This design was run with modified .lib files in place of the original ASAP7 PDK's. Gate delays, capacitances and power were changed (see the excerpt below), so these are not the results of the original ASAP7. The PDK's .lef, .gds and wire RC files are unchanged.

<file path="config.mk">
export PLATFORM = asap7
export DESIGN_NAME = ring_cntr_gen
export DESIGN_NICKNAME = d
export VERILOG_FILES = /design/src/rtl/ring_cntr_gen.sv
export SDC_FILE = /design/constraint.sdc
export NUM_CORES = 1
export LEC_CHECK = 0
export BUFFER_PORTS_ARGS = -buffer_cell BUFx4_ASAP7_75t_R
export CAP_MARGIN = 40
export CORE_MARGIN = 1.2
export CORE_UTILIZATION = 54
export CORNER = TC
export DETAILED_ROUTE_END_ITERATION = 10
export PLACE_DENSITY_LB_ADDON = 0.25
export REMOVE_ABC_BUFFERS = 1
export SETUP_SLACK_MARGIN = 5.0
export SYNTH_ARGS = -nofsm -noshare
export SYNTH_HDL_FRONTEND = slang
export SYNTH_SLANG_ARGS = --single-unit
export TC_NLDM_LIB_FILES = /design/modified/asap7sc7p5t_AO_RVT_TT_nldm_211120.lib /design/modified/asap7sc7p5t_INVBUF_RVT_TT_nldm_220122.lib /design/modified/asap7sc7p5t_OA_RVT_TT_nldm_211120.lib /design/modified/asap7sc7p5t_SIMPLE_RVT_TT_nldm_211120.lib /design/modified/asap7sc7p5t_SEQ_RVT_TT_nldm_220123.lib
</file>
<file path="constraint.sdc">
# times in ps, capacitances in fF
create_clock -name i_clk -period 300 [get_ports i_clk]
set_input_delay 30 -clock i_clk [delete_from_list [all_inputs] [get_ports i_clk]]
set_output_delay 30 -clock i_clk [all_outputs]
set_load 5 [all_outputs]
</file>
<file path="src/rtl/ring_cntr_gen.sv">
// ring_cntr_gen: run-time selectable one-hot ring / Johnson counter.
// The pattern register and a binary step index advance together, so q
// always equals the decoded pattern of idx. A registered terminal-count
// pulse marks each wrap of the sequence. A registered error pulse flags a
// load whose index lies outside the active period.
module ring_cntr_gen #(
   parameter int N  = 4,
   parameter int IW = $clog2(2*N)
) (
   input  logic          i_clk,
   input  logic          i_rst_n,
   input  logic          i_en,
   input  logic          i_dir,
   input  logic          i_mode,
   input  logic          i_load,
   input  logic [IW-1:0] i_load_idx,
   output logic [N-1:0]  o_q,
   output logic [IW-1:0] o_idx,
   output logic          o_tc,
   output logic          o_err
);

   // Last legal index for each mode (period minus one).
   localparam logic [IW-1:0] RING_LAST = IW'(N-1);
   localparam logic [IW-1:0] JOHN_LAST = IW'(2*N-1);

   logic [N-1:0]  r_q;
   logic [IW-1:0] r_idx;
   logic          r_tc;
   logic          r_err;
   logic          r_mode_q;

   logic [N-1:0]  w_q_nxt;
   logic [IW-1:0] w_idx_nxt;
   logic          w_tc_nxt;
   logic          w_err_nxt;
   logic          w_mode_nxt;
   logic [IW-1:0] w_last;

   // Decoded pattern for step index k. Ring: a single bit at (N-k) mod N.
   // Johnson: the top k bits are set for k <= N; beyond that the set region
   // shrinks to the low 2N-k bits.
   function automatic logic [N-1:0] f_pattern(input logic m, input logic [IW-1:0] k);
      logic [N-1:0] p;
      int           kk;
      p  = '0;
      kk = int'(k);
      for (int b = 0; b < N; b++) begin
         if (!m)
            p[b] = (kk == 0) ? (b == 0) : (b == N - kk);
         else if (kk <= N)
            p[b] = (b >= N - kk);
         else
            p[b] = (b < 2*N - kk);
      end
      return p;
   endfunction

   assign w_last = r_mode_q ? JOHN_LAST : RING_LAST;

   // Next-state selection: mode change beats load, load beats step, else hold.
   always_comb begin
      w_q_nxt    = r_q;
      w_idx_nxt  = r_idx;
      w_tc_nxt   = 1'b0;
      w_err_nxt  = 1'b0;
      w_mode_nxt = r_mode_q;
      if (i_mode != r_mode_q) begin
         // Restart from the new mode's seed; any load or step is dropped.
         w_mode_nxt = i_mode;
         w_q_nxt    = f_pattern(i_mode, '0);
         w_idx_nxt  = '0;
      end else if (i_load) begin
         if (i_load_idx <= w_last) begin
            w_q_nxt   = f_pattern(r_mode_q, i_load_idx);
            w_idx_nxt = i_load_idx;
         end else begin
            w_err_nxt = 1'b1;
         end
      end else if (i_en) begin
         // The feedback bit is inverted only in Johnson mode.
         if (!i_dir) begin
            w_q_nxt = {r_q[0] ^ r_mode_q, r_q[N-1:1]};
            if (r_idx == w_last) begin
               w_idx_nxt = '0;
               w_tc_nxt  = 1'b1;
            end else begin
               w_idx_nxt = r_idx + IW'(1);
            end
         end else begin
            w_q_nxt = {r_q[N-2:0], r_q[N-1] ^ r_mode_q};
            if (r_idx == '0) begin
               w_idx_nxt = w_last;
               w_tc_nxt  = 1'b1;
            end else begin
               w_idx_nxt = r_idx - IW'(1);
            end
         end
      end
   end

   // State register with synchronous active-low reset to the sampled mode's seed.
   always_ff @(posedge i_clk) begin
      if (!i_rst_n) begin
         r_q      <= f_pattern(i_mode, '0);
         r_idx    <= '0;
         r_tc     <= 1'b0;
         r_err    <= 1'b0;
         r_mode_q <= i_mode;
      end else begin
         r_q      <= w_q_nxt;
         r_idx    <= w_idx_nxt;
         r_tc     <= w_tc_nxt;
         r_err    <= w_err_nxt;
         r_mode_q <= w_mode_nxt;
      end
   end

   assign o_q   = r_q;
   assign o_idx = r_idx;
   assign o_tc  = r_tc;
   assign o_err = r_err;

endmodule
</file>
<file path="asap7_excerpts/config.mk">
# Excerpt of asap7/config.mk
# A value set with ?= is a default, which the design's own settings replace.
export DONT_USE_CELLS          = *x1p*_ASAP7* *xp*_ASAP7*
export DONT_USE_CELLS          += SDF* ICG*
export MIN_ROUTING_LAYER       ?= M2
export MIN_CLK_ROUTING_LAYER   ?= M4
export MAX_ROUTING_LAYER       ?= M7
</file>
<file path="asap7_excerpts/tech.lef">
# Excerpt of asap7/lef/asap7_tech_1x_201209.lef
LAYER M1
  TYPE ROUTING ;
  DIRECTION VERTICAL ;
  PITCH 0.036 ;
  WIDTH 0.018 ;
END M1
LAYER M2
  TYPE ROUTING ;
  DIRECTION HORIZONTAL ;
  WIDTH 0.018 ;
  PITCH 0.045 0.036 ;
END M2
LAYER M3
  TYPE ROUTING ;
  DIRECTION VERTICAL ;
  PITCH 0.036 ;
  WIDTH 0.018 ;
END M3
LAYER M4
  TYPE ROUTING ;
  DIRECTION HORIZONTAL ;
  PITCH 0.048 ;
  WIDTH 0.024 ;
END M4
LAYER M5
  TYPE ROUTING ;
  DIRECTION VERTICAL ;
  PITCH 0.048 ;
  WIDTH 0.024 ;
END M5
LAYER M6
  TYPE ROUTING ;
  DIRECTION HORIZONTAL ;
  PITCH 0.064 ;
  WIDTH 0.032 ;
END M6
LAYER M7
  TYPE ROUTING ;
  DIRECTION VERTICAL ;
  PITCH 0.064 ;
  WIDTH 0.032 ;
  TYPE ROUTING ;
  DIRECTION VERTICAL ;
END M7
# Excerpt of asap7/lef/asap7sc7p5t_28_R_1x_220121a.lef
SITE asap7sc7p5t
  CLASS CORE ;
  SIZE 0.054 BY 0.270 ;
END asap7sc7p5t
</file>
<file path="asap7_excerpts/setRC.tcl">
# Excerpt of asap7/setRC.tcl
# Resistance in kohm and capacitance in fF, per um of wire. Final timing uses extracted values instead.
set_layer_rc -layer M2 -resistance 4.62311E-02 -capacitance 1.84542E-01
set_layer_rc -layer M3 -resistance 3.63251E-02 -capacitance 1.53955E-01
set_layer_rc -layer M4 -resistance 2.03083E-02 -capacitance 1.89434E-01
set_layer_rc -layer M5 -resistance 1.93005E-02 -capacitance 1.71593E-01
set_layer_rc -layer M6 -resistance 1.18619E-02 -capacitance 1.76146E-01
set_layer_rc -layer M7 -resistance 1.25311E-02 -capacitance 1.47030E-01
set_wire_rc -signal -resistance 3.23151E-02 -capacitance 1.73323E-01
set_wire_rc -clock -resistance 5.13971E-02 -capacitance 1.44549E-01
</file>
<file path="asap7_excerpts/modified/cells.lib">
/* modified .lib (not the original values) */
/* Excerpt of the modified library that the flow read. Cells: for some kinds of gate, the type with
   the most total area after synthesis of run 1. Some cells of the worst setup path after layout of
   run 1 are included. Delay tables are given for some arcs of that path, cut to the rows and
   columns near its slews and loads. Of an arc's conditions, only those that set its delay on the
   path are kept. Further tables are examples, with their first few index points only. Units and
   nominal conditions, the same in each file, are given once. Everything else is left out. */
/* /design/modified/asap7sc7p5t_AO_RVT_TT_nldm_211120.lib (modified) */
library (asap7sc7p5t_AO_RVT_TT_nldm_211120) {
  delay_model : table_lookup;
  capacitive_load_unit (1,ff);
  leakage_power_unit : "1pW";
  time_unit : "1ps";
  voltage_unit : "1V";
  input_threshold_pct_fall : 50;
  input_threshold_pct_rise : 50;
  nom_voltage : 0.7;
  output_threshold_pct_fall : 50;
  output_threshold_pct_rise : 50;
  slew_lower_threshold_pct_fall : 10;
  slew_lower_threshold_pct_rise : 10;
  slew_upper_threshold_pct_fall : 90;
  slew_upper_threshold_pct_rise : 90;
  lu_table_template (delay_template_7x7_x1) {
    variable_1 : input_net_transition;
    variable_2 : total_output_net_capacitance;
  }
  power_lut_template (power_template_7x7_x1) {
    variable_1 : input_transition_time;
    variable_2 : total_output_net_capacitance;
  }
  cell (AO21x1_ASAP7_75t_R) {
    area : 0.08748;
    leakage_power () {
      value : 70.3731;
    }
    pin (Y) {
      direction : output;
      function : "(A1 * A2) + (B)";
      internal_power () {
        related_pin : "B";
        when : "(!A1 * !A2)";
        rise_power (power_template_7x7_x1) {
          index_1 ("5, 10");
          index_2 ("0.72, 1.44");
          values ( \
            "0.139479, 0.145074", \
            "0.133739, 0.139017" \
          );
        }
      }
    }
    pin (A1) {
      direction : input;
      capacitance : 0.644989;
      rise_capacitance : 0.644989;
      fall_capacitance : 0.635076;
    }
    pin (A2) {
      direction : input;
      capacitance : 0.661223;
      rise_capacitance : 0.661223;
      fall_capacitance : 0.660748;
    }
    pin (B) {
      direction : input;
      capacitance : 0.662055;
      rise_capacitance : 0.654832;
      fall_capacitance : 0.662055;
    }
  }
  cell (AO32x1_ASAP7_75t_R) {
    area : 0.11664;
    pin (Y) {
      direction : output;
      function : "(A1 * A2 * A3) + (B1 * B2)";
      timing () {
        related_pin : "B1";
        timing_sense : positive_unate;
        timing_type : combinational;
        when : "(A1 * A2 * !A3 * B2)";
        cell_rise (delay_template_7x7_x1) {
          index_1 ("20, 40");
          index_2 ("0.72, 1.44, 2.88");
          values ( \
            "43.4386, 49.6373, 60.2001", \
            "52.2615, 58.5834, 69.2012" \
          );
        }
      }
    }
    pin (A1) {
      direction : input;
      capacitance : 0.582783;
      rise_capacitance : 0.578273;
      fall_capacitance : 0.582783;
    }
    pin (A2) {
      direction : input;
      capacitance : 0.483572;
      rise_capacitance : 0.483572;
      fall_capacitance : 0.479291;
    }
    pin (A3) {
      direction : input;
      capacitance : 0.539779;
      rise_capacitance : 0.539779;
      fall_capacitance : 0.534819;
    }
    pin (B1) {
      direction : input;
      capacitance : 0.513939;
      rise_capacitance : 0.513939;
      fall_capacitance : 0.513923;
    }
    pin (B2) {
      direction : input;
      capacitance : 0.465314;
      rise_capacitance : 0.465314;
      fall_capacitance : 0.45875;
    }
  }
}
/* /design/modified/asap7sc7p5t_INVBUF_RVT_TT_nldm_220122.lib (modified) */
library (asap7sc7p5t_INVBUF_RVT_TT_nldm_211120) {
  lu_table_template (delay_template_7x7_x1) {
    variable_1 : input_net_transition;
    variable_2 : total_output_net_capacitance;
  }
  cell (BUFx6f_ASAP7_75t_R) {
    area : 0.1458;
    leakage_power () {
      value : 155.523;
    }
    pin (Y) {
      direction : output;
      function : "A";
      timing () {
        related_pin : "A";
        timing_sense : positive_unate;
        timing_type : combinational;
        cell_rise (delay_template_7x7_x1) {
          index_1 ("5, 10");
          index_2 ("2.88, 5.76");
          values ( \
            "22.0333, 25.6656", \
            "24.6298, 28.2546" \
          );
        }
      }
    }
    pin (A) {
      direction : input;
      capacitance : 1.31113;
      rise_capacitance : 1.30984;
      fall_capacitance : 1.31113;
    }
  }
  cell (INVx1_ASAP7_75t_R) {
    area : 0.04374;
    leakage_power () {
      value : 24.5562;
    }
    pin (Y) {
      direction : output;
      function : "!A";
      timing () {
        related_pin : "A";
        timing_sense : negative_unate;
        timing_type : combinational;
        cell_rise (delay_template_7x7_x1) {
          index_1 ("5, 10");
          index_2 ("0.72, 1.44");
          values ( \
            "6.14736, 8.75871", \
            "7.74243, 10.3382" \
          );
        }
      }
    }
    pin (A) {
      direction : input;
      capacitance : 0.607529;
      rise_capacitance : 0.607529;
      fall_capacitance : 0.607254;
    }
  }
}
/* /design/modified/asap7sc7p5t_OA_RVT_TT_nldm_211120.lib (modified) */
library (asap7sc7p5t_OA_RVT_TT_nldm_211120) {
  lu_table_template (delay_template_7x7_x1) {
    variable_1 : input_net_transition;
    variable_2 : total_output_net_capacitance;
  }
  power_lut_template (power_template_7x7_x1) {
    variable_1 : input_transition_time;
    variable_2 : total_output_net_capacitance;
  }
  cell (OA21x2_ASAP7_75t_R) {
    area : 0.10206;
    leakage_power () {
      value : 135.145;
    }
    pin (Y) {
      direction : output;
      function : "(A1 * B) + (A2 * B)";
      timing () {
        related_pin : "B";
        timing_sense : positive_unate;
        timing_type : combinational;
        when : "(A1 * !A2)";
        cell_rise (delay_template_7x7_x1) {
          index_1 ("20, 40, 80");
          index_2 ("2.88, 5.76");
          values ( \
            "44.7989, 54.69", \
            "51.1653, 61.1432", \
            "60.7732, 70.8629" \
          );
        }
      }
      internal_power () {
        related_pin : "B";
        when : "(!A1 * A2)";
        rise_power (power_template_7x7_x1) {
          index_1 ("5, 10, 20");
          index_2 ("1.44, 2.88");
          values ( \
            "0.192228, 0.201517", \
            "0.18813, 0.197139", \
            "0.183499, 0.187669" \
          );
        }
      }
    }
    pin (A1) {
      direction : input;
      capacitance : 0.504762;
      rise_capacitance : 0.497902;
      fall_capacitance : 0.504762;
    }
    pin (A2) {
      direction : input;
      capacitance : 0.532251;
      rise_capacitance : 0.531371;
      fall_capacitance : 0.532251;
    }
    pin (B) {
      direction : input;
      capacitance : 0.521115;
      rise_capacitance : 0.521115;
      fall_capacitance : 0.514251;
    }
  }
}
/* /design/modified/asap7sc7p5t_SIMPLE_RVT_TT_nldm_211120.lib (modified) */
library (asap7sc7p5t_SIMPLE_RVT_TT_nldm_211120) {
  lu_table_template (delay_template_7x7_x1) {
    variable_1 : input_net_transition;
    variable_2 : total_output_net_capacitance;
  }
  cell (AND2x2_ASAP7_75t_R) {
    area : 0.08748;
    leakage_power () {
      value : 104.85;
    }
    pin (Y) {
      direction : output;
      function : "(A * B)";
    }
    pin (A) {
      direction : input;
      capacitance : 0.468826;
      rise_capacitance : 0.468826;
      fall_capacitance : 0.456;
    }
    pin (B) {
      direction : input;
      capacitance : 0.510532;
      rise_capacitance : 0.510244;
      fall_capacitance : 0.510532;
    }
  }
  cell (AND4x1_ASAP7_75t_R) {
    area : 0.10206;
    pin (Y) {
      direction : output;
      function : "(A * B * C * D)";
      timing () {
        related_pin : "B";
        timing_sense : positive_unate;
        timing_type : combinational;
        cell_rise (delay_template_7x7_x1) {
          index_1 ("20, 40, 80");
          index_2 ("0.72, 1.44, 2.88");
          values ( \
            "44.0567, 49.9012, 59.7314", \
            "50.2459, 56.1592, 65.829", \
            "59.2781, 65.3307, 75.52" \
          );
        }
      }
    }
    pin (A) {
      direction : input;
      capacitance : 0.576781;
      rise_capacitance : 0.575659;
      fall_capacitance : 0.576781;
    }
    pin (B) {
      direction : input;
      capacitance : 0.535945;
      rise_capacitance : 0.535945;
      fall_capacitance : 0.524934;
    }
    pin (C) {
      direction : input;
      capacitance : 0.532825;
      rise_capacitance : 0.532825;
      fall_capacitance : 0.520007;
    }
    pin (D) {
      direction : input;
      capacitance : 0.550746;
      rise_capacitance : 0.550746;
      fall_capacitance : 0.538158;
    }
  }
  cell (NAND2x1_ASAP7_75t_R) {
    area : 0.08748;
    leakage_power () {
      value : 69.339;
    }
    pin (Y) {
      direction : output;
      function : "(!A) + (!B)";
    }
    pin (A) {
      direction : input;
      capacitance : 1.0595;
      rise_capacitance : 1.0595;
      fall_capacitance : 1.02075;
    }
    pin (B) {
      direction : input;
      capacitance : 1.05965;
      rise_capacitance : 1.05806;
      fall_capacitance : 1.05965;
    }
  }
  cell (NAND3x1_ASAP7_75t_R) {
    area : 0.16038;
    pin (Y) {
      direction : output;
      function : "(!A) + (!B) + (!C)";
      timing () {
        related_pin : "A";
        timing_sense : negative_unate;
        timing_type : combinational;
        cell_rise (delay_template_7x7_x1) {
          index_1 ("40, 80");
          index_2 ("1.44, 2.88, 5.76");
          values ( \
            "24.5521, 31.9007, 43.7641", \
            "33.3678, 43.3305, 58.3173" \
          );
        }
      }
    }
    pin (A) {
      direction : input;
      capacitance : 1.38413;
      rise_capacitance : 1.38296;
      fall_capacitance : 1.38413;
    }
    pin (B) {
      direction : input;
      capacitance : 1.34855;
      rise_capacitance : 1.34855;
      fall_capacitance : 1.29167;
    }
    pin (C) {
      direction : input;
      capacitance : 1.29256;
      rise_capacitance : 1.29256;
      fall_capacitance : 1.23031;
    }
  }
  cell (NOR2x1_ASAP7_75t_R) {
    area : 0.08748;
    leakage_power () {
      value : 42.6727;
    }
    pin (Y) {
      direction : output;
      function : "(!A * !B)";
      timing () {
        related_pin : "A";
        timing_sense : negative_unate;
        timing_type : combinational;
        cell_rise (delay_template_7x7_x1) {
          index_1 ("5, 10");
          index_2 ("0.72, 1.44, 2.88");
          values ( \
            "15.5735, 20.2814, 29.5559", \
            "18.0966, 22.8416, 32.1643" \
          );
        }
      }
    }
    pin (A) {
      direction : input;
      capacitance : 1.08147;
      rise_capacitance : 1.04084;
      fall_capacitance : 1.08147;
    }
    pin (B) {
      direction : input;
      capacitance : 1.09855;
      rise_capacitance : 1.09855;
      fall_capacitance : 1.09589;
    }
  }
  cell (OR3x1_ASAP7_75t_R) {
    area : 0.08748;
    leakage_power () {
      value : 75.0777;
    }
    pin (Y) {
      direction : output;
      function : "(A) + (B) + (C)";
      timing () {
        related_pin : "A";
        timing_sense : positive_unate;
        timing_type : combinational;
        cell_rise (delay_template_7x7_x1) {
          index_1 ("5, 10, 20");
          index_2 ("0.72, 1.44");
          values ( \
            "13.0386, 16.0377", \
            "14.6808, 17.6742", \
            "17.4983, 20.499" \
          );
        }
      }
    }
    pin (A) {
      direction : input;
      capacitance : 0.603339;
      rise_capacitance : 0.603339;
      fall_capacitance : 0.6012;
    }
    pin (B) {
      direction : input;
      capacitance : 0.564123;
      rise_capacitance : 0.552578;
      fall_capacitance : 0.564123;
    }
    pin (C) {
      direction : input;
      capacitance : 0.564415;
      rise_capacitance : 0.551792;
      fall_capacitance : 0.564415;
    }
  }
  cell (XOR2x2_ASAP7_75t_R) {
    area : 0.16038;
    leakage_power () {
      value : 105.29;
    }
    pin (Y) {
      direction : output;
      function : "(A * !B) + (!A * B)";
      timing () {
        related_pin : "A";
        timing_sense : positive_unate;
        timing_type : combinational;
        when : "!B";
        cell_rise (delay_template_7x7_x1) {
          index_1 ("5, 10");
          index_2 ("1.44, 2.88");
          values ( \
            "29.7885, 34.8405", \
            "31.3485, 36.397" \
          );
        }
      }
    }
    pin (A) {
      direction : input;
      capacitance : 0.828753;
      rise_capacitance : 0.755232;
      fall_capacitance : 0.828753;
    }
    pin (B) {
      direction : input;
      capacitance : 0.874828;
      rise_capacitance : 0.874828;
      fall_capacitance : 0.867903;
    }
  }
}
/* /design/modified/asap7sc7p5t_SEQ_RVT_TT_nldm_220123.lib (modified) */
library (asap7sc7p5t_SEQ_RVT_TT_nldm_220123) {
  lu_table_template (delay_template_7x7) {
    variable_1 : input_net_transition;
    variable_2 : total_output_net_capacitance;
  }
  power_lut_template (passive_power_template_7x1) {
    variable_1 : input_transition_time;
  }
  cell (DFFHQNx1_ASAP7_75t_R) {
    area : 0.2916;
    leakage_power () {
      value : 110.274;
    }
    pin (QN) {
      direction : output;
      function : "IQN";
    }
    pin (CLK) {
      direction : input;
      capacitance : 0.403526;
      rise_capacitance : 0.403297;
      fall_capacitance : 0.403526;
      internal_power () {
        when : "(!D * !QN)";
        fall_power (passive_power_template_7x1) {
          index_1 ("5, 10, 20");
          values ( \
            "0.499238, 0.496252, 0.49112" \
          );
        }
      }
    }
    pin (D) {
      direction : input;
      capacitance : 0.474999;
      rise_capacitance : 0.474999;
      fall_capacitance : 0.47235;
    }
    ff (IQN,IQNN) {
      clocked_on : "CLK";
      next_state : "!D";
    }
  }
  cell (DFFHQNx2_ASAP7_75t_R) {
    area : 0.30618;
    pin (QN) {
      direction : output;
      function : "IQN";
      timing () {
        related_pin : "CLK";
        timing_sense : non_unate;
        timing_type : rising_edge;
        cell_fall (delay_template_7x7) {
          index_1 ("10, 20, 40");
          index_2 ("5.76, 11.52, 23.04");
          values ( \
            "68.9483, 81.7161, 102.214", \
            "72.0238, 84.7924, 105.294", \
            "77.2901, 90.0613, 110.553" \
          );
        }
      }
    }
    pin (CLK) {
      direction : input;
      capacitance : 0.40363;
      rise_capacitance : 0.40363;
      fall_capacitance : 0.403339;
    }
    pin (D) {
      direction : input;
      capacitance : 0.475175;
      rise_capacitance : 0.475175;
      fall_capacitance : 0.472493;
    }
    ff (IQN,IQNN) {
      clocked_on : "CLK";
      next_state : "!D";
    }
  }
}
</file>
Results with the modified .lib:
# Use of the excerpt's cells after synthesis of run 1
synth_cell_usage:
  columns: ["cell", "count", "total_area_um2"]
  rows:
  - ["DFFHQNx1", 10, 2.916]
  - ["OA21x2", 13, 1.327]
  - ["AO21x1", 7, 0.612]
  - ["INVx1", 14, 0.612]
  - ["XOR2x2", 3, 0.481]
  - ["AND2x2", 5, 0.437]
  - ["NAND2x1", 5, 0.437]
  - ["AND4x1", 3, 0.306]
  - ["BUFx6f", 2, 0.292]
  - ["NOR2x1", 2, 0.175]
  - ["OR3x1", 2, 0.175]
  - ["NAND3x1", 1, 0.160]
  - ["AO32x1", 1, 0.117]
  - ["types not in the excerpt (15)", 29, 3.558]
  - ["all cells", 97, 11.606]

# Worst setup path after layout of run 1, arc by arc
# Extracted parasitics: loads include the wires, and delays are computed at the effective capacitance, not at the whole load.
layout_path_start:
  path_type: "register -> register"
  launch_clk_at_ps: 60.6
layout_path_arcs:
  columns: ["cell", "pins", "edges", "wire_delay_in_ps", "input_slew_ps", "load_fF", "arc_delay_ps"]
  rows:
  - ["DFFHQNx2", "CLK->QN", "rise->fall", 0.0, 25.1, 9.47, 81.3]
  - ["NAND3x1", "A->Y", "fall->rise", 0.6, 51.9, 1.91, 29.8]
  - ["OA21x2", "B->Y", "rise->rise", 0.1, 32.3, 4.96, 55.8]
  - ["AND4x1", "B->Y", "rise->rise", 0.3, 44.1, 0.71, 51.1]
  - ["AO32x1", "B1->Y", "rise->rise", 0.1, 21.0, 0.91, 45.4]
layout_capture:
  arrival_time_ps: 325.1
  t_required_ps: 348.4
  path_slack_ps: 23.3

Results with the modified .lib:
==> results of run 1 <==
-- cell type report --
| type | count | area (um^2) |
|---|---|---|
| Multi-Input combinational cell | 65 | 7.10 |
| Fill cell | 110 | 6.02 |
| Sequential cell | 10 | 2.93 |
| Timing Repair Buffer | 19 | 1.90 |
| Tap cell | 32 | 0.933 |
| Inverter | 16 | 0.729 |
| Clock buffer | 3 | 0.219 |
-- cells in the mapped netlist --
cell	instances	share of area
INVx1	14	0.053
NAND3x1	1	0.014
AO221x1	1	0.013
INVx2	2	0.010
BUFx12f	1	0.023
NAND2x1	5	0.038
AND2x4	1	0.013
XNOR2x2	2	0.028
OR2x2	1	0.0075
OAI21x1	2	0.020
AO32x1	1	0.010
AND3x1	4	0.030
AO22x1	2	0.023
AOI21x1	1	0.010
XOR2x1	1	0.015
BUFx6f	2	0.025
OA21x2	13	0.11
BUFx4f	2	0.020
AO21x1	7	0.053
OR3x1	2	0.015
OA31x2	1	0.019
AND2x2	5	0.038
OA211x2	7	0.070
AND4x1	3	0.026
DFFHQNx1	10	0.25
XOR2x2	3	0.041
BUFx2	1	0.0063
NOR2x1	2	0.015
-- stage by stage --
| step | hold WS [ps] | power, mW | utilization | cell area, um^2 |
|---|---|---|---|---|
| 2_1_floorplan | 20.1 | 0.0717 | - | 10.7 |
| 3_3_place_gp | 59.8 | 0.0842 | 0.681 | 13.5 |
| 3_5_place_dp | 60.6 | 0.0847 | 0.681 | 13.5 |
| 4_1_cts | 16.4 | 0.107 | 0.696 | 13.8 |
| 5_1_grt | 13.9 | 0.111 | 0.696 | 13.8 |
| 6_report | 17.7 | 0.107 | 0.696 | 13.8 |
-- cells by family after synthesis --
| family | count (synthesis) | share of synthesized area |
|---|---|---|
| AO/OA/AOI/OAI | 35 | 0.332 |
| AND/OR/NAND/NOR | 24 | 0.196 |
| buffers and inverters | 22 | 0.137 |
| XOR/XNOR | 6 | 0.0842 |
| flip-flops | 10 | 0.251 |
-- registers in the layout, indices dropped and copies added, names as in the netlist --
signal	count
o_idx	3
r_mode_q	1
o_err	1
o_tc	1
o_q	4
-- power by group through the flow --
stage | Clock [mW] | Combinational [mW] | Sequential [mW]
after global routing | 0.0253 | 0.0455 | 0.0402
after floorplan | 0 | 0.0307 | 0.0410
final | 0.0235 | 0.0436 | 0.0400
after CTS | 0.0235 | 0.0436 | 0.0399
after global placement | 0 | 0.0429 | 0.0413
after detailed placement | 0 | 0.0433 | 0.0414
-- timing repair --
action	4_1_cts	5_1_grt
hold endpoints to repair	1	0
setup endpoints to repair	0	2
gates resized for setup	0	1
hold buffers	1	0
-- worst min-delay path by stage --
stage | endpoint | cells past startpoint | start | slack (ps)
after floorplan | r_mode_q | 0 | i_mode | 20
after global placement | r_mode_q | 1 | i_mode | 60
after detailed placement | r_mode_q | 1 | i_mode | 61
after CTS | o_tc | 2 | i_en | 16
after global routing | o_tc | 2 | i_en | 14
final | o_tc | 2 | i_en | 18
-- layer usage --
metal  global-route usage  up-vias  wire [um]
M4                 0.0167       12         22
M1                      -      361          -
M2                  0.129      462         86
M6                      0        0          0
M7                      0        -          0
M3                  0.113       58        104
M5                 0.0342        0         10
-- critical path: cells and delay by family, from the launching register on --
kind,cells,cell delay (ps)
simple gates,2,81
flops,1,81
compound gates,2,101
==> impl_metrics.csv, run 1 <==
group,metric,value,unit
worst_setup_path,critical_path_required,348,ps
worst_setup_path,crit_chain,"NAND3x1 > OA21x2 > AND4x1 > AO32x1",
layout,final_cells,145,
clock_network,clock_latency,61,ps
placement,dp_cells,141,
timing,relSlewSlack,0.732,
power_and_ir_drop,max-vdd-ir-drop,2730,uV
worst_setup_path,cp_max_fo,9,
clock_network,clk_pin_slew,26,ps
logic_synthesis,synth_seq_area_share,0.251,
route,dr.pass1.iters,3,
timing,setup_slack,23.3,ps
timing,worst_pin_slew,85.9,ps
worst_setup_path,r2r-end,"o_idx[2]",
timing,finalHoldViolCount,0,
power_and_ir_drop,internal_power,73.0,uW
route,vias,893,
timing,timing.fmax,3610,MHz
placement,post-place-ws,12.7,ps
layout,layout_commonest_cell,"BUFx4",
logic_synthesis,yosys_register_bits,10,
route,wire_per_inst,1.54,um
power_and_ir_drop,p_per_area,7750,nW/um^2
floorplanning,die_y,7.04,um
logic_synthesis,synthDistinctLibCells,28,
global_routing,grt_use_total,0.0598,
timing,setup-tns-final,0,ps
floorplanning,fp.dieW,7.04,um
route,drc_errors,0,
worst_setup_path,endpoint,"o_idx[2]",
layout,diodes,0,
layout,layout_common_cells,"17 x BUFx4, 14 x INVx1, 13 x OA21x2",
floorplanning,core_region_area,19.8,um^2
route,finalWirelength,223,um
power_and_ir_drop,power_switching,34.0,uW
worst_setup_path,slowest_delay,81,ps
clock_network,h-tree-depth,1,
floorplanning,die_area,49.5,um^2
placement,gp_congestion,0.469,
worst_setup_path,setup.worst_path.end_class,"flop",
power_and_ir_drop,clockPowerShare,0.219,
worst_setup_path,reg2reg_from,"r_mode_q",
power_and_ir_drop,p_sw_frac,0.318,
worst_setup_path,startpoint_type,"flop",
clock_network,cts_buffer_depth,2,
clock_network,numClockSinks,10,
worst_setup_path,reg2regPathDepth,4,
clock_network,cts_buffers,3,
clock_network,cts_setup_buffers,0,
layout,layout.nets,124,
timing,period_share,0.922,
logic_synthesis,synthesis.area,11.6,um^2
run_status,status,"complete, no violations",
power_and_ir_drop,power_frac_comb,0.407,
clock_network,clockRootBuffer,"BUFx2",
placement,hpwl,183,um
timing,rsz0062_at_grt,"false",
floorplanning,initial_core_util,0.585,
logic_synthesis,ys_warn_count,1,
route,antenna_left,0,
timing,setup_viol,0,
run,cap_viol_max_count,0,
global_routing,grt_pass1_wl,373,um
timing,fin_crit,277,ps
worst_setup_path,cpMaxStageDelayCell,"DFFHQNx2",
global_routing,grt_max_degree,15,
layout,drive_gt1_frac,0.513,
floorplanning,ios,18,
layout,syn2layout_area_growth,19.0,%
power_and_ir_drop,seqPwrFrac,0.373,
route,via_per_inst,6.16,
global_routing,grt_overflow,0,
global_routing,grt_pass1_vias,814,
worst_setup_path,crit_type,"flop to flop",
worst_hold_path,min_path_type,"input port to flop",
logic_synthesis,syn_area_per_cell,0.120,um^2
worst_setup_path,cp.arrival,325,ps
timing,fin_skew,3.39,ps
power_and_ir_drop,p_leak,6.74,nW
logic_synthesis,synthCells,97,
placement,numPortBuffers,17,
clock_network,cts_tree,"built",
worst_setup_path,cp-startpoint,"r_mode_q",
floorplanning,placement_rows,16,
worst_setup_path,r2r_setup_slack,23,ps
timing,maxSlewViolCount,0,
route,drt_first_iter_violations,38,
Power figures use the tool's default switching activity.
==> inputs of run 2 (changes only) <==
- REMOVE_ABC_BUFFERS: 1 -> not set
Results with the modified .lib:
==> run 2 against run 1 <==
Count of clock-buffer cells in the layout unchanged. First-iteration DRC count fell by 26%. Clock power is essentially flat. Combinational power hardly changed. Utilization increased by 0.44 points. Total power hardly changed. Largest power group unchanged.
==> impl_metrics.csv, run 2 (synthesized netlist as in run 1, its figures left out) <==
group,metric,value,unit
worst_setup_path,slowest_delay,84,ps
route,antenna_left,0,
route,via_per_inst,6.29,
placement,post-place-ws,12.0,ps
floorplanning,ios,18,
clock_network,numClockSinks,10,
clock_network,clock_latency,61,ps
clock_network,clockRootBuffer,"BUFx2",
route,drc_errors,0,
power_and_ir_drop,p_leak,6.78,nW
global_routing,grt_max_degree,15,
timing,period_share,0.929,
floorplanning,die_area,49.5,um^2
floorplanning,placement_rows,16,
route,wire_per_inst,1.49,um
floorplanning,core_region_area,19.8,um^2
timing,setup_viol,0,
placement,numPortBuffers,17,
global_routing,grt_overflow,0,
clock_network,cts_buffer_depth,2,
global_routing,grt_pass1_vias,854,
layout,syn2layout_area_growth,19.7,%
timing,maxSlewViolCount,0,
worst_setup_path,cpMaxStageDelayCell,"DFFHQNx2",
placement,gp_congestion,0.475,
power_and_ir_drop,p_per_area,7700,nW/um^2
run,cap_viol_max_count,0,
global_routing,grt_pass1_wl,357,um
layout,diodes,0,
timing,rsz0062_at_grt,"false",
layout,layout_commonest_cell,"BUFx4",
route,dr.pass1.iters,2,
route,routed-wl-m4,20,um
logic_synthesis,synth_fp_nets,106,
worst_setup_path,crit_chain,"NAND3x1 > OA21x2 > AND4x1 > AO32x1",
run_status,status,"complete, no violations",
clock_network,cts_setup_buffers,0,
placement,hpwl,166,um
timing,worst_pin_slew,89.6,ps
layout,final_cell_area,13.9,um^2
worst_setup_path,startpoint_type,"flop",
worst_hold_path,min_path_type,"input port to flop",
route,wl_m3,99,um
clock_network,cts_buffers,3,
timing,setup_slack,21.3,ps
route,drt_first_iter_violations,28,
timing,relSlewSlack,0.720,
layout,utilization,0.701,
floorplanning,die_y,7.04,um
timing,fin_skew,3.99,ps
layout,largest_reg_flops,4,
layout,layout.nets,125,
timing,timing.fmax,3590,MHz
clock_network,clk_pin_slew,27,ps
route,finalWirelength,217,um
worst_setup_path,crit_type,"flop to flop",
clock_network,cts_tree,"built",
worst_setup_path,setup.worst_path.end_class,"flop",
timing,fin_crit,279,ps
worst_setup_path,cp.arrival,326,ps
power_and_ir_drop,max-vdd-ir-drop,2690,uV
placement,placed_area,13.6,um^2
layout,layout_common_cells,"17 x BUFx4, 14 x INVx1, 13 x OA21x2",
worst_setup_path,cp_max_fo,10,
worst_setup_path,critical_path_required,348,ps
timing,finalHoldViolCount,0,
layout,drive_gt1_frac,0.518,
floorplanning,initial_core_util,0.585,
global_routing,grt_use_total,0.0563,
timing,setup-tns-final,0,ps
floorplanning,fp.dieW,7.04,um
route,m2_length,85,um
route,vias,918,
clock_network,h-tree-depth,1,
-- run 2: cell count changes in the layout (fill, tap and decap cells not counted), sizes merged --
| cell | delta |
|---|---|
| BUF | +1 |
-- run 2: cell type report --
| type | count | area (um^2) |
|---|---|---|
| clock buffer | 3 | 0.219 |
| fill | 117 | 5.93 |
| inverter | 16 | 0.729 |
| multi-input combinational | 65 | 7.10 |
| sequential | 10 | 2.93 |
| tap | 32 | 0.933 |
| timing repair buffer | 20 | 1.98 |
-- run 2: worst paths after layout --
kind	start	to	slack [ps]	depth (start not counted)
max	r_mode_q	o_idx[2]	21	4
min	i_mode	r_mode_q	17	2
max reg2reg	r_mode_q	o_idx[2]	21	4
min reg2reg	o_idx[2]	o_idx[2]	94	2
-- run 2: per-stage QoR --
step	total power [mW]	std cells	hold WS, ps
after global routing	0.111	146	15.6
after floorplan	0.0769	97	38.4
after CTS	0.107	146	18.2
final	0.107	146	17.3
after global placement	0.0845	142	59.9
after detailed placement	0.0848	142	59.8
-- run 2: critical path, delay by kind of cell (launching register included) --
kind	cells	cell delay [ps]
simple gates	2	81
compound gates	2	99
flops	1	84
-- run 2: where the power goes --
part	leakage, nW	switching (mW)	internal (mW)	total (mW)
Combinational	5.60	0.0187	0.0251	0.0438
Sequential	1.10	0.00317	0.0369	0.0400
Clock	0.0778	0.0118	0.0114	0.0232
Total	6.78	0.0337	0.0733	0.107
-- run 2: repair_timing --
| item | 4_1_cts | 5_1_grt |
|---|---|---|
| hold buffers | 1 | 0 |
| setup endpoints to repair | 0 | 2 |
| endpoints found under the hold margin | 1 | 0 |
| gates resized for setup | 0 | 1 |
-- run 2: routing by layer --
metal	up-vias	GRT usage	share of wire
M1	364	-	-
M2	476	0.120	0.39
M3	63	0.101	0.46
M4	15	0.0242	0.092
M5	0	0.0325	0.051
M6	0	0	0
M7	-	0	0
==> inputs of run 3 (changes only) <==
- CELL_PAD_IN_SITES_DETAIL_PLACEMENT: not set -> 0
- CELL_PAD_IN_SITES_GLOBAL_PLACEMENT: not set -> 2
- CORE_UTILIZATION: 54 -> 34
- GPL_TIMING_DRIVEN: not set -> 0
- PLACE_DENSITY_LB_ADDON: 0.25 -> 0.1
Results with the modified .lib:
==> run 3 against run 2 <==
Design area up 6.9%. Sequential share of layout area is 1.5 points lower. Clock skew shrank 1.4 ps. Count of clock-buffer cells in the layout did not move. Critical path type unchanged. Largest power group unchanged.
==> impl_metrics.csv, run 3 (synthesized netlist as in run 1, its figures left out) <==
group,metric,value,unit
run_status,status,"complete, no violations",
layout,drive_gt1_frac,0.525,
worst_setup_path,crit_path_frequent_cell,"BUFx6f",
clock_network,cts_buffers,3,
floorplanning,die_area,67.9,um^2
floorplanning,ios,18,
power_and_ir_drop,p_sw_frac,0.309,
clock_network,cts_tree,"built",
global_routing,grt_overflow,0,
floorplanning,die_y,8.24,um
power_and_ir_drop,seqPwrFrac,0.355,
clock_network,holdBufCountCts,0,
timing,fin_skew,2.60,ps
route,via_per_inst,5.58,
floorplanning,core_region_area,32.8,um^2
timing,finalHoldViolCount,0,
clock_network,h-tree-depth,1,
worst_setup_path,cpMaxStageDelayCell,"OA211x2",
placement,numPortBuffers,16,
layout,syn2layout_area_growth,28.0,%
global_routing,grt_pass1_vias,837,
placement,gp_congestion,0.450,
floorplanning,fp.dieW,8.24,um
floorplanning,placement_rows,21,
timing,relSlewSlack,0.736,
layout,layout_commonest_cell,"BUFx4",
clock_network,clockRootBuffer,"BUFx2",
worst_setup_path,cp_max_fo,10,
clock_network,numClockSinks,10,
placement,hpwl,179,um
layout,register_area,2.92,um^2
power_and_ir_drop,power_frac_comb,0.436,
power_and_ir_drop,internal_power,76.3,uW
logic_synthesis,synth_fp_nets,106,
power_and_ir_drop,p_leak,7.20,nW
timing,timing.fmax,3450,MHz
placement,dp_cells,155,
power_and_ir_drop,power_switching,34.1,uW
clock_network,clock_latency,60,ps
timing,maxSlewViolCount,0,
timing,setup-tns-final,0,ps
layout,fill_cells,187,
layout,layout_common_cells,"16 x BUFx4, 14 x INVx1, 13 x OA21x2",
power_and_ir_drop,total_power,110,uW
floorplanning,initial_core_util,0.354,
timing,setup_viol,0,
global_routing,grt_pass1_wl,373,um
route,dr.pass1.iters,3,
timing,whs,19.0,ps
layout,final_cells,160,
clock_network,clk_pin_slew,25,ps
global_routing,grt_max_degree,11,
timing,rsz0062_at_grt,"false",
layout,utilization,0.453,
timing,worst_pin_slew,84.6,ps
global_routing,grt_use_total,0.0433,
power_and_ir_drop,max-vdd-ir-drop,3320,uV
worst_setup_path,slowest_delay,62,ps
worst_setup_path,setup.worst_path.end_class,"flop",
worst_setup_path,crit_family,"buffers and inverters",
route,drt_first_iter_violations,17,
route,finalWirelength,230,um
power_and_ir_drop,p_per_area,7430,nW/um^2
run,cap_viol_max_count,0,
layout,layout.nets,129,
layout,multiInputGateArea,7.10,um^2
worst_setup_path,crit_type,"flop to flop",
worst_setup_path,startpoint_type,"flop",
route,vias,892,
worst_hold_path,min_path_type,"input port to flop",
route,wire_per_inst,1.44,um
clock_network,cts_buffer_depth,2,
worst_setup_path,cp.arrival,347,ps
layout,diodes,0,
layout,largest_reg_flops,4,
route,drc_errors,0,
route,antenna_left,0,
timing,fin_crit,290,ps
worst_setup_path,crit_chain,"BUFx6f > XOR2x1 > AND2x4 > BUFx12f > OA211x2 > BUFx6f",
worst_setup_path,critPathBufInv,3,
worst_setup_path,critical_path_required,358,ps
timing,period_share,0.965,
power_and_ir_drop,clockPowerShare,0.209,
-- run 3: cell types whose count changed in the layout (fill, tap and decap cells not counted), sizes merged --
cell / delta
BUF: +4
-- run 3: worst register-to-register path: cells and delay by family (launching register included) --
family	cells	stage delay, ps
AOI/OAI and AO/OA	1	63
xor gates and xnor gates	1	38
buffers and inverters	3	100
DFF	1	52
and+or+nand+nor	1	34
-- run 3: metrics by stage --
stage | setup WS [ps] | area (um^2)
finish | 10.5 | 14.9
detailed placement | 11.1 | 14.5
floorplan | 19.3 | 11.6
global route | 4.98 | 14.9
global placement | 10.9 | 14.5
CTS | 7.52 | 14.7
-- run 3: layer usage --
layer | vias to the layer above | share of wire | global-route usage | wire [um]
M7 | - | 0 | 0 | 0
M6 | 0 | 0 | 0 | 0
M5 | 0 | 0.030 | 0.0190 | 7
M4 | 7 | 0.087 | 0.0165 | 20
M3 | 40 | 0.45 | 0.0780 | 103
M2 | 474 | 0.43 | 0.0991 | 99
M1 | 371 | - | - | -
-- run 3: worst paths after layout --
path	endpoint	cells after the start	start	slack (ps)
max reg2reg	o_idx[0]	6	r_mode_q	10
min	o_tc	2	i_en	19
max	o_idx[0]	6	r_mode_q	10
min reg2reg	o_idx[2]	2	o_idx[2]	94
-- run 3: what timing repair did --
item | in CTS | in global routing
gates resized for setup | 0 | 0
setup buffers | 0 | 2
setup endpoints to repair | 0 | 1
-- run 3: layout make-up --
| cell class | instances | area share |
|---|---|---|
| Buffer | 6 | 0.0579 |
| Clock buffer | 3 | 0.0147 |
| Inverter | 16 | 0.0491 |
| Multi-Input combinational cell | 65 | 0.478 |
| Sequential cell | 10 | 0.196 |
| Tap cell | 42 | 0.0824 |
| Timing Repair Buffer | 18 | 0.122 |
-- run 3: power groups by stage --
stage,clock network (mW),logic [mW],registers [mW]
2_1_floorplan,0,0.0366,0.0403
3_3_place_gp,0,0.0477,0.0407
3_5_place_dp,0,0.0477,0.0406
4_1_cts,0.0234,0.0477,0.0392
5_1_grt,0.0252,0.0502,0.0394
6_report,0.0231,0.0482,0.0392
